[src/rtl/fetch_unit.sv]
// fetch_unit: instruction-fetch stage feeding a 1-cycle-latency instruction memory.
//
// Owns the PC. It issues a byte address every cycle. When decode stalls, it
// re-issues the stalled address so the memory returns the same word again. It
// redirects on a taken branch or jump, stops on HALT_INSTR and counts accepted
// fetches.
//
// Ports
//   clk            clock, all state on posedge
//   rstn           asynchronous active-low reset
//   imem_addr      byte address presented to instruction memory
//   imem_rdata     word for the address presented in the previous cycle
//   stall          decode cannot take the current output
//   redirect_valid taken branch/jump from execute (highest priority)
//   redirect_pc    redirect target (low two bits ignored)
//   if_valid       if_pc/if_instr carry a real instruction
//   if_pc          address of if_instr
//   if_instr       fetched instruction (memory pass-through)
//   halted         fetch stopped on HALT_INSTR
//   fetch_count    number of accepted fetches (wraps)
module fetch_unit #(
  parameter logic [31:0] RESET_PC   = 32'h0000_0000,
  parameter logic [31:0] HALT_INSTR = 32'hFFFF_FFFF
) (
  input  logic        clk,
  input  logic        rstn,
  output logic [31:0] imem_addr,
  input  logic [31:0] imem_rdata,
  input  logic        stall,
  input  logic        redirect_valid,
  input  logic [31:0] redirect_pc,
  output logic        if_valid,
  output logic [31:0] if_pc,
  output logic [31:0] if_instr,
  output logic        halted,
  output logic [31:0] fetch_count
);

  typedef enum logic [0:0] {StRun, StHalted} state_e;

  state_e      state_q, state_d;
  logic [31:0] pc_f_q, pc_f_d;    // next address to issue
  logic [31:0] pc_d_q, pc_d_d;    // address whose word is on imem_rdata
  logic        d_valid_q, d_valid_d;
  logic [31:0] count_q, count_d;

  logic        accept;
  logic [31:0] issue_pc;

  assign if_valid    = d_valid_q & (state_q == StRun);
  assign if_pc       = pc_d_q;
  assign if_instr    = imem_rdata;
  assign halted      = (state_q == StHalted);
  assign fetch_count = count_q;

  assign accept = if_valid & ~stall & ~redirect_valid;

  // A stalled valid word is replayed because the memory has no read enable.
  assign issue_pc  = (if_valid & stall) ? pc_d_q : pc_f_q;
  assign imem_addr = (state_q == StHalted) ? pc_f_q : issue_pc;

  always_comb begin
    state_d   = state_q;
    pc_f_d    = pc_f_q;
    pc_d_d    = pc_d_q;
    d_valid_d = d_valid_q;
    count_d   = count_q;

    if (accept) begin
      count_d = count_q + 32'd1;
    end

    if (redirect_valid) begin
      // The word fetched this cycle is killed; the target is issued next cycle.
      state_d   = StRun;
      pc_f_d    = redirect_pc & ~32'h3;
      pc_d_d    = imem_addr;
      d_valid_d = 1'b0;
    end else if (state_q == StHalted) begin
      // Frozen until a redirect or reset.
    end else if (accept && (imem_rdata == HALT_INSTR)) begin
      state_d   = StHalted;
      pc_f_d    = pc_d_q + 32'd4;
      d_valid_d = 1'b0;
    end else begin
      pc_d_d    = issue_pc;
      pc_f_d    = issue_pc + 32'd4;
      d_valid_d = 1'b1;
    end
  end

  always_ff @(posedge clk or negedge rstn) begin
    if (!rstn) begin
      state_q   <= StRun;
      pc_f_q    <= RESET_PC;
      pc_d_q    <= RESET_PC;
      d_valid_q <= 1'b0;
      count_q   <= 32'd0;
    end else begin
      state_q   <= state_d;
      pc_f_q    <= pc_f_d;
      pc_d_q    <= pc_d_d;
      d_valid_q <= d_valid_d;
      count_q   <= count_d;
    end
  end

endmodule

[config.mk]
export PLATFORM = ihp-sg13g2
export DESIGN_NAME = fetch_unit
export DESIGN_NICKNAME = d
export VERILOG_FILES = /design/src/rtl/fetch_unit.sv
export SDC_FILE = /design/constraint.sdc
export NUM_CORES = 1
export LEC_CHECK = 0
export ABC_CLOCK_PERIOD_IN_PS = 1900
export BUFFER_PORTS_ARGS = -buffer_cell sg13g2_buf_2
export CAP_MARGIN = 30
export CORE_MARGIN = 22
export CORE_UTILIZATION = 49
export CTS_CLUSTER_DIAMETER = 40
export DETAILED_ROUTE_END_ITERATION = 8
export GPL_ROUTABILITY_DRIVEN = 0
export PLACE_DENSITY = 0.78
export SETUP_SLACK_MARGIN = 0.1
export SLEW_MARGIN = 30
export SYNTH_ARGS = -nofsm -noshare
export SYNTH_HDL_FRONTEND = slang
export SYNTH_SLANG_ARGS = --single-unit
[constraint.sdc]
create_clock -name clk -period 1.9 [get_ports clk]
set_input_delay 0.38 -clock clk [delete_from_list [all_inputs] [get_ports clk]]
set_output_delay 0.38 -clock clk [all_outputs]
set_load 0.1 [all_outputs]
==> results.yml, run 1 <==
outcome:
  status: "complete, but fails checks"
  violations: "max-fanout violations"
power:
  p_per_area_nw_per_um2: 482
  power_leakage_nw: 564
  switching_share_pct: 30.4
  p_comb_share_pct: 30.1
  switchingPower_mw: 2.24
  power_frac_clock_pct: 25.9
  seqPwrFrac_pct: 44.1
  intPower_mw: 5.13
  irDropWorstVdd_mv: 7.97
floorplan:
  num_rows: 39
  dieArea_um2: 37600
  initial_core_util_pct: 50.0
  die_y_um: 194
  die_w_um: 194
  taps: 0
  io_pins: 198
  core_area_um2: 22000
global_route:
  grt_max_degree: 17
  antenna_found_initial: 0
  grt.total_usage_pct: 9.93
  overflow: 0
  grt_pass1_wl_um: 41800
  grt_pass1_vias: 5879
run:
  cap_viol_max_count: 0
sta:
  clock_skew_ns: 0.00425
  finalMaxSlewViolations: 0
  max_freq_mhz: 579
  drv_fanout: 1
  max-slew-margin-rel_pct: 89.9
  rsz0062_at_grt: "no"
  final.min_clock_period_ns: 1.73
  finalHoldViolCount: 0
  tightestPinTransition_ns: 0.252
  setup-tns-final_ns: 0
  setup_viol: 0
  post-route-period-util_pct: 91.0
route:
  dr.pass1.iters: 4
  vias: 5764
  ant_nets: 0
  wire_per_inst_um: 29.5
  finalWirelength_um: 28200
  drt_iter0_markers: 294
  drc: 0
  routed_via_density: 6.04
clock_network:
  numCtsBuffers: 17
  postCtsHoldBufs: 0
  clockBufferDepth: 2
  cts_root_buffer: "buf_8"
  clk_pin_slew_ns: 0.03
  clock-sinks: 98
  htreeDepth: 4
  cts_tree: "done"
  clk_latency_ns: 0.29
yosys:
  synth_area_um2: 11000
  synth.most_common_cell: "dfrbpq_1"
  ys_seq_area_share_pct: 43.7
  synth.top_cells.by_count: "dfrbpq_1 (98), mux2_1 (76), buf_1 (73)"
  synth_top_cell_by_area: "dfrbpq_1"
  synth_ff_type: "dfrbpq_1"
  ys_ff_latch: 98
  synth.avg_cell_area_um2: 16.3
  synth_cell_types: 32
  synth_top_area_share_pct: 43.7
  yosysWarnings: 1
  synth_fp_nets: 743
  synth.area.top_cells: "dfrbpq_1 (44%), mux2_1 (13%), xnor2_1 (5.1%)"
  syn_inst: 675
critical_path:
  start_kind: "flop"
  worstSetupEndpointType: "output pin"
  cpPeakStageDelay_ns: 0.19
  crit_type: "flop to output pin"
  reg2reg_to: "pc_f_q[29]"
  crit_arrival_ns: 1.35
  path_depth: 6
  reg2reg_from: "pc_f_q[3]"
  reg2reg_depth: 11
  path_cells: "nand3b_1, buf_2, buf_1, mux2_2, buf_1, buf_16"
  worst_ep_required_time_ns: 1.52
  cp_slowest_cell: "dfrbpq_2"
  worstSetupEndpoint: "imem_addr[28]"
  crit_buf_inv: 4
  cp_common_cell: "buf_1"
  crit_start: "halted"
  crit_family: "buffers and inverters"
  rrSetupSlack_ns: 0.20
  crit_fanout: 6
finish:
  antenna_cells: 0
  instances_no_fill: 954
  nets: 1010
  drive_gt1_share_pct: 31.2
  area_delta_synth_final_pct: 39.2
placed_design:
  place_inst: 918
  numPortBuffers: 195
  dp_hpwl_um: 22500
worst_hold_path:
  hold_path_class: "primary input to flop"
==> final cells by class <==
| type | instances | area [um2] |
|---|---|---|
| sequential | 98 | 4830 |
| timing repair buffer | 323 | 3970 |
| multi-input combinational | 482 | 5570 |
| clock buffer | 17 | 749 |
| fill | 995 | 6700 |
| clock inverter | 14 | 76.2 |
| inverter | 20 | 123 |
==> sequential cells by signal, indices dropped and copies added, names as in the netlist <==
signal / flops
fetch_count: 32
if_pc: 32
pc_f_q: 32
d_valid_q: 1
halted: 1
==> per-layer routing <==
metal / global-route usage (%) / part of all wire (%) / wire length [um]
Metal2: 25.6 / 53 / 15000
Metal3: 15.1 / 43 / 12100
Metal4: 0.206 / 3.7 / 1030
Metal5: 0 / 0.18 / 51
==> cells in the final DEF, fill, tap and decap left out, types with 7 or more instances in the layout <==
cell	n
buf_2	186
buf_1	95
dfrbpq_1	84
nand2_1	68
mux2_1	52
o21ai_1	48
buf_16	46
xnor2_1	39
inv_1	30
nand3_1	29
nor2_1	28
nand4_1	27
a21oi_1	26
mux2_2	24
and2_1	23
nor3_1	22
xor2_1	17
dfrbpq_2	14
and3_1	12
a221oi_1	12
nand2b_1	11
and4_1	7
buf_8	7
==> cells by family (layout without fill, tap and decap cells) <==
family / Yosys count / count (layout) / share of synthesized area, %
mux: 76 / 76 / 12.5
buf+inv: 95 / 374 / 6.30
compound gates: 97 / 97 / 8.79
xor+xnor: 56 / 56 / 7.39
simple gates: 253 / 253 / 21.3
flops: 98 / 98 / 43.7
==> power by group through the flow <==
stage	sequential [mW]	clock [mW]	combinational [mW]
2_1_floorplan	3.72	0	0.952
4_1_cts	3.24	1.93	2.22
3_5_place_dp	3.26	0	2.20
5_1_grt	3.27	2.01	2.30
6_report	3.25	1.91	2.22
3_3_place_gp	3.25	0	2.18
==> how the worst min path moves through the flow <==
| stage | endpoint | depth (start not counted) | from | slack (ns) |
|---|---|---|---|---|
| final | pc_f_q[20] | 3 | redirect_pc[20] | 0.25 |
| after global placement | fetch_count[31] | 1 | fetch_count[31] | 0.27 |
| after detailed placement | fetch_count[31] | 1 | fetch_count[31] | 0.28 |
| after floorplan | pc_f_q[0] | 2 | pc_f_q[0] | 0.27 |
| after CTS | pc_f_q[20] | 3 | redirect_pc[20] | 0.22 |
| after global routing | pc_f_q[11] | 3 | redirect_pc[11] | 0.23 |
==> worst min-delay path, cell delays in order <==
cell and delay [ns]:
buf_2 0.06, nand2_1 0.03, o21ai_1 0.04
==> per-stage QoR <==
stage / hold slack (ns) / worst slack (ns) / util (%) / area, um2 / power, mW
final: 0.247 / 0.172 / 69.6 / 15300 / 7.37
after detailed placement: 0.275 / -0.0410 / 65.3 / 14400 / 5.46
after CTS: 0.224 / 0.0903 / 69.2 / 15200 / 7.39
after floorplan: 0.273 / -0.0709 / - / 11100 / 4.67
after global routing: 0.228 / 0.0857 / 69.6 / 15300 / 7.59
after global placement: 0.270 / -0.00929 / 65.3 / 14400 / 5.44
==> what timing repair did <==
action,in CTS,in global routing
hold endpoints to repair,0,0
setup endpoints to repair,16,32
cloned,0,0
pin swaps,1,6
gates resized for setup,7,18
setup buffers,1,4
Note: power is estimated with default switching activity, not from simulation.
==> inputs of run 2 (changes only) <==
==> constraint.sdc (replaced) <==
create_clock -name clk -period 1.9 [get_ports clk]
set_input_delay 0.475 -clock clk [delete_from_list [all_inputs] [get_ports clk]]
set_output_delay 0.475 -clock clk [all_outputs]
set_load 0.1 [all_outputs]
==> results.yml, run 2 (synthesis results as in run 1) <==
clock_network:
  numCtsBuffers: 17
  htreeDepth: 4
  clk_pin_slew_ns: 0.03
  cts_root_buffer: "buf_8"
  cts_tree: "done"
  postCtsHoldBufs: 0
  clock-sinks: 98
  clockBufferDepth: 2
  clk_latency_ns: 0.30
sta:
  drv_fanout: 1
  tightestPinTransition_ns: 0.264
  finalMaxSlewViolations: 0
  max-slew-margin-rel_pct: 89.5
  final.min_clock_period_ns: 1.85
  holdWs_ns: 0.280
  rsz0062_at_grt: "yes"
  setup-tns-final_ns: 0
  post-route-period-util_pct: 97.3
  finalHoldViolCount: 0
  setup_viol: 0
  clock_skew_ns: 0.00483
  max_freq_mhz: 541
route:
  wl_metal2_um: 15500
  drc: 0
  finalWirelength_um: 30100
  wl_metal3_um: 13400
  routed_via_density: 6.19
  wire_per_inst_um: 29.6
  drt_iter0_markers: 501
  dr.pass1.iters: 4
  ant_nets: 0
  metal4_length_um: 1200
  vias: 6294
power:
  power_leakage_nw: 535
  p_per_area_nw_per_um2: 466
  power_mw: 7.48
  irDropWorstVdd_mv: 7.26
critical_path:
  reg2reg_depth: 10
  crit_type: "primary input to flop"
  reg2reg_from: "halted"
  rrSetupSlack_ns: 0.13
  worst_ep_required_time_ns: 2.08
  worstSetupEndpointType: "flop"
  crit_family: "simple AND/OR/NAND/NOR gates"
  crit_arrival_ns: 2.03
  cp_slowest_cell: "nor4_1"
  crit_fanout: 3
  path_cells: "buf_16, nand4_1, buf_2, buf_1, nor4_1, nand3_1, buf_4, mux2_1, buf_2, buf_1, nand3_1, o21ai_1, a21o_1, mux2_1"
  reg2reg_to: "pc_f_q[25]"
  crit_start: "imem_rdata[7]"
  crit_buf_inv: 6
  cpPeakStageDelay_ns: 0.21
  start_kind: "primary input"
finish:
  final_cell_mix: "buf_2 (181), buf_1 (150), dfrbpq_1 (90)"
  area_delta_synth_final_pct: 46.0
  multiInputGateArea_um2: 5610
  nets: 1072
  drive_gt1_share_pct: 30.2
  final_area_um2: 16100
  antenna_cells: 0
  num-fill-cells: 929
  final-seq-area_um2: 4820
  layout_commonest_cell: "buf_2"
  utilization_pct: 72.9
worst_hold_path:
  hold_depth: 1
  hold_path_class: "flop to flop"
  hp-start: "fetch_count[31]"
  min_to: "fetch_count[31]"
outcome:
  violations: "max-fanout violations"
  status: "complete, but fails checks"
placed_design:
  placed_cell_area_um2: 14800
  numPortBuffers: 195
  dp_hpwl_um: 23800
floorplan:
  io_pins: 198
  die_w_um: 194
  initial_core_util_pct: 50.0
  core_area_um2: 22000
  taps: 0
  die_y_um: 194
  dieArea_um2: 37600
  num_rows: 39
global_route:
  grt_pass1_wl_um: 43700
  overflow: 0
  grt_max_degree: 17
  grt_pass1_vias: 6102
  grt.total_usage_pct: 10.3
  antenna_found_initial: 0
run:
  cap_viol_max_count: 0
run 2: power breakdown:
part / switching (mW) / internal [mW]
Combinational: 1.46 / 0.845
Clock: 0.644 / 1.29
Sequential: 0.181 / 3.06
run 2: per-stage QoR:
stage,std cells,setup slack (ns)
6_report,1017,0.0504
4_1_cts,1001,0.0604
3_3_place_gp,966,-0.259
5_1_grt,1017,-0.0418
3_5_place_dp,966,-0.314
2_1_floorplan,675,-0.119
run 2: layer usage:
| metal | up-vias | GRT usage [%] | part of all wire (%) |
|---|---|---|---|
| Metal1 | 3084 | - | - |
| Metal2 | 2971 | 25.8 | 52 |
| Metal5 | - | 0 | 0.027 |
| Metal3 | 235 | 16.4 | 44 |
| Metal4 | 4 | 0.218 | 4.0 |
run 2: worst max-delay path by stage:
| stage | endpoint | cells after the start |
|---|---|---|
| final | pc_f_q[15] | 14 |
| after detailed placement | pc_f_q[21] | 13 |
| after floorplan | fetch_count[28] | 9 |
| after CTS | imem_addr[10] | 8 |
| after global routing | pc_f_q[15] | 14 |
| after global placement | pc_f_q[21] | 13 |
run 2: cell type report:
class / count / area share, %
Clock inverter: 14 / 0.475
Sequential cell: 98 / 30.0
Inverter: 20 / 0.791
Clock buffer: 18 / 4.71
Multi-Input combinational cell: 482 / 34.9
Timing Repair Buffer: 385 / 29.1
run 2: what timing repair did:
action | in CTS | in global routing
gates resized for setup | 16 | 24
pin swaps | 4 | 21
setup buffers | 3 | 16
setup endpoints to repair | 41 | 47
endpoints found under the hold margin | 0 | 0
==> inputs of run 3 (changes only) <==
==> constraint.sdc (replaced) <==
create_clock -name clk -period 1.9 [get_ports clk]
set_input_delay 0.475 -clock clk [delete_from_list [all_inputs] [get_ports clk]]
set_output_delay 0.475 -clock clk [all_outputs]
set_load 0.005 [all_outputs]
==> results.yml, run 3 (synthesis results as in run 1) <==
global_route:
  overflow: 0
  grt_max_degree: 17
  grt_use_metal2_pct: 25.1
  busiest_layer: "Metal2"
  use_metal4_pct: 0.279
  use_metal3_pct: 15.6
  grt_pass1_vias: 6006
  grt.total_usage_pct: 9.96
  grt_pass1_wl_um: 42000
  antenna_found_initial: 0
critical_path:
  crit_fanout: 6
  start_kind: "primary input"
  crit_arrival_ns: 1.29
  worstSetupEndpointType: "output pin"
  crit_type: "primary input to output pin"
  worst_ep_required_time_ns: 1.42
sta:
  clock_skew_ns: 0.00695
  drv_fanout: 1
  setup_viol: 0
  final.min_clock_period_ns: 1.77
  rsz0062_at_grt: "yes"
  max-slew-margin-rel_pct: 88.1
  finalMaxSlewViolations: 0
  post-route-period-util_pct: 93.0
  finalHoldViolCount: 0
  tightestPinTransition_ns: 0.297
  max_freq_mhz: 566
route:
  drt_iter0_markers: 329
  vias: 5863
  ant_nets: 0
  finalWirelength_um: 28000
  wire_per_inst_um: 28.0
  dr.pass1.iters: 5
  routed_via_density: 5.87
  drc: 0
clock_network:
  clockBufferDepth: 2
  postCtsHoldBufs: 0
  cts_tree: "done"
  cts_root_buffer: "buf_8"
  htreeDepth: 4
  clk_pin_slew_ns: 0.03
  numCtsBuffers: 17
  clock-sinks: 98
  clk_latency_ns: 0.30
power:
  power_leakage_nw: 573
  irDropWorstVdd_mv: 7.37
  p_per_area_nw_per_um2: 418
floorplan:
  die_y_um: 194
  core_area_um2: 22000
  initial_core_util_pct: 50.0
  io_pins: 198
  dieArea_um2: 37600
  num_rows: 39
  die_w_um: 194
  taps: 0
finish:
  multiInputGateArea_um2: 5540
  final_area_um2: 14500
  drive_gt1_share_pct: 25.8
  num-fill-cells: 1086
  layout_commonest_cell: "buf_2"
  antenna_cells: 0
  utilization_pct: 66.0
  final_cell_mix: "buf_2 (209), buf_1 (143), dfrbpq_1 (96)"
  nets: 1054
  final-seq-area_um2: 4800
  area_delta_synth_final_pct: 32.0
outcome:
  violations: "max-fanout violations"
  status: "complete, but fails checks"
placed_design:
  numPortBuffers: 195
  dp_hpwl_um: 22700
  placed_cell_area_um2: 13500
run:
  cap_viol_max_count: 0
worst_hold_path:
  hold_path_class: "flop to flop"
==> run 3: critical path, stage by stage <==
cell and delay (ns):
buf_8 0.06, nand3b_1 0.05, buf_2 0.10, buf_1 0.14, buf_4 0.16, mux2_1 0.20, buf_2 0.10
==> run 3: routing by layer <==
metal   share of wire, %  wire [um]
Metal5                 0          0
Metal3                44      12400
Metal4               2.9        807
Metal2                53      14800
==> run 3: cell type report <==
class | instances | share of cell area, %
clock buffer | 17 | 5.16
inverter | 20 | 0.750
sequential | 98 | 33.1
multi-input combinational | 482 | 38.2
timing repair buffer | 367 | 22.3
clock inverter | 14 | 0.525
==> run 3: worst paths after layout <==
check	startpoint	slack, ns	depth (start not counted)	to
worst max register to register	pc_f_q[2]	0.15	10	pc_f_q[28]
min in group asynchronous	rstn	0.57	2	if_pc[16]
worst max-delay path	stall	0.13	7	imem_addr[8]
worst min register to register	fetch_count[31]	0.27	1	fetch_count[31]
worst min-delay path	fetch_count[31]	0.27	1	fetch_count[31]
max in group asynchronous	rstn	0.93	3	if_pc[5]
==> run 3: power by group <==
group          switching [mW]  total (mW)  internal (mW)
Combinational           0.438       0.934          0.496
Sequential              0.162        3.22           3.05
Clock                   0.639        1.92           1.28
==> run 3: timing repair <==
action	in CTS	in global routing
pin swaps	0	15
gates resized for setup	6	21
setup endpoints to repair	23	38
setup buffers	4	5
==> run 3: stage by stage <==
step,setup TNS (ns),setup slack [ns],hold slack (ns),std cells,power [mW]
2_1_floorplan,-0.0959,-0.0550,0.268,675,3.66
3_3_place_gp,-2.30,-0.118,0.270,958,4.13
3_5_place_dp,-3.30,-0.161,0.275,958,4.16
4_1_cts,0,0.107,0.283,993,6.09
5_1_grt,0,0.0518,0.290,998,6.28
6_report,0,0.132,0.267,998,6.07
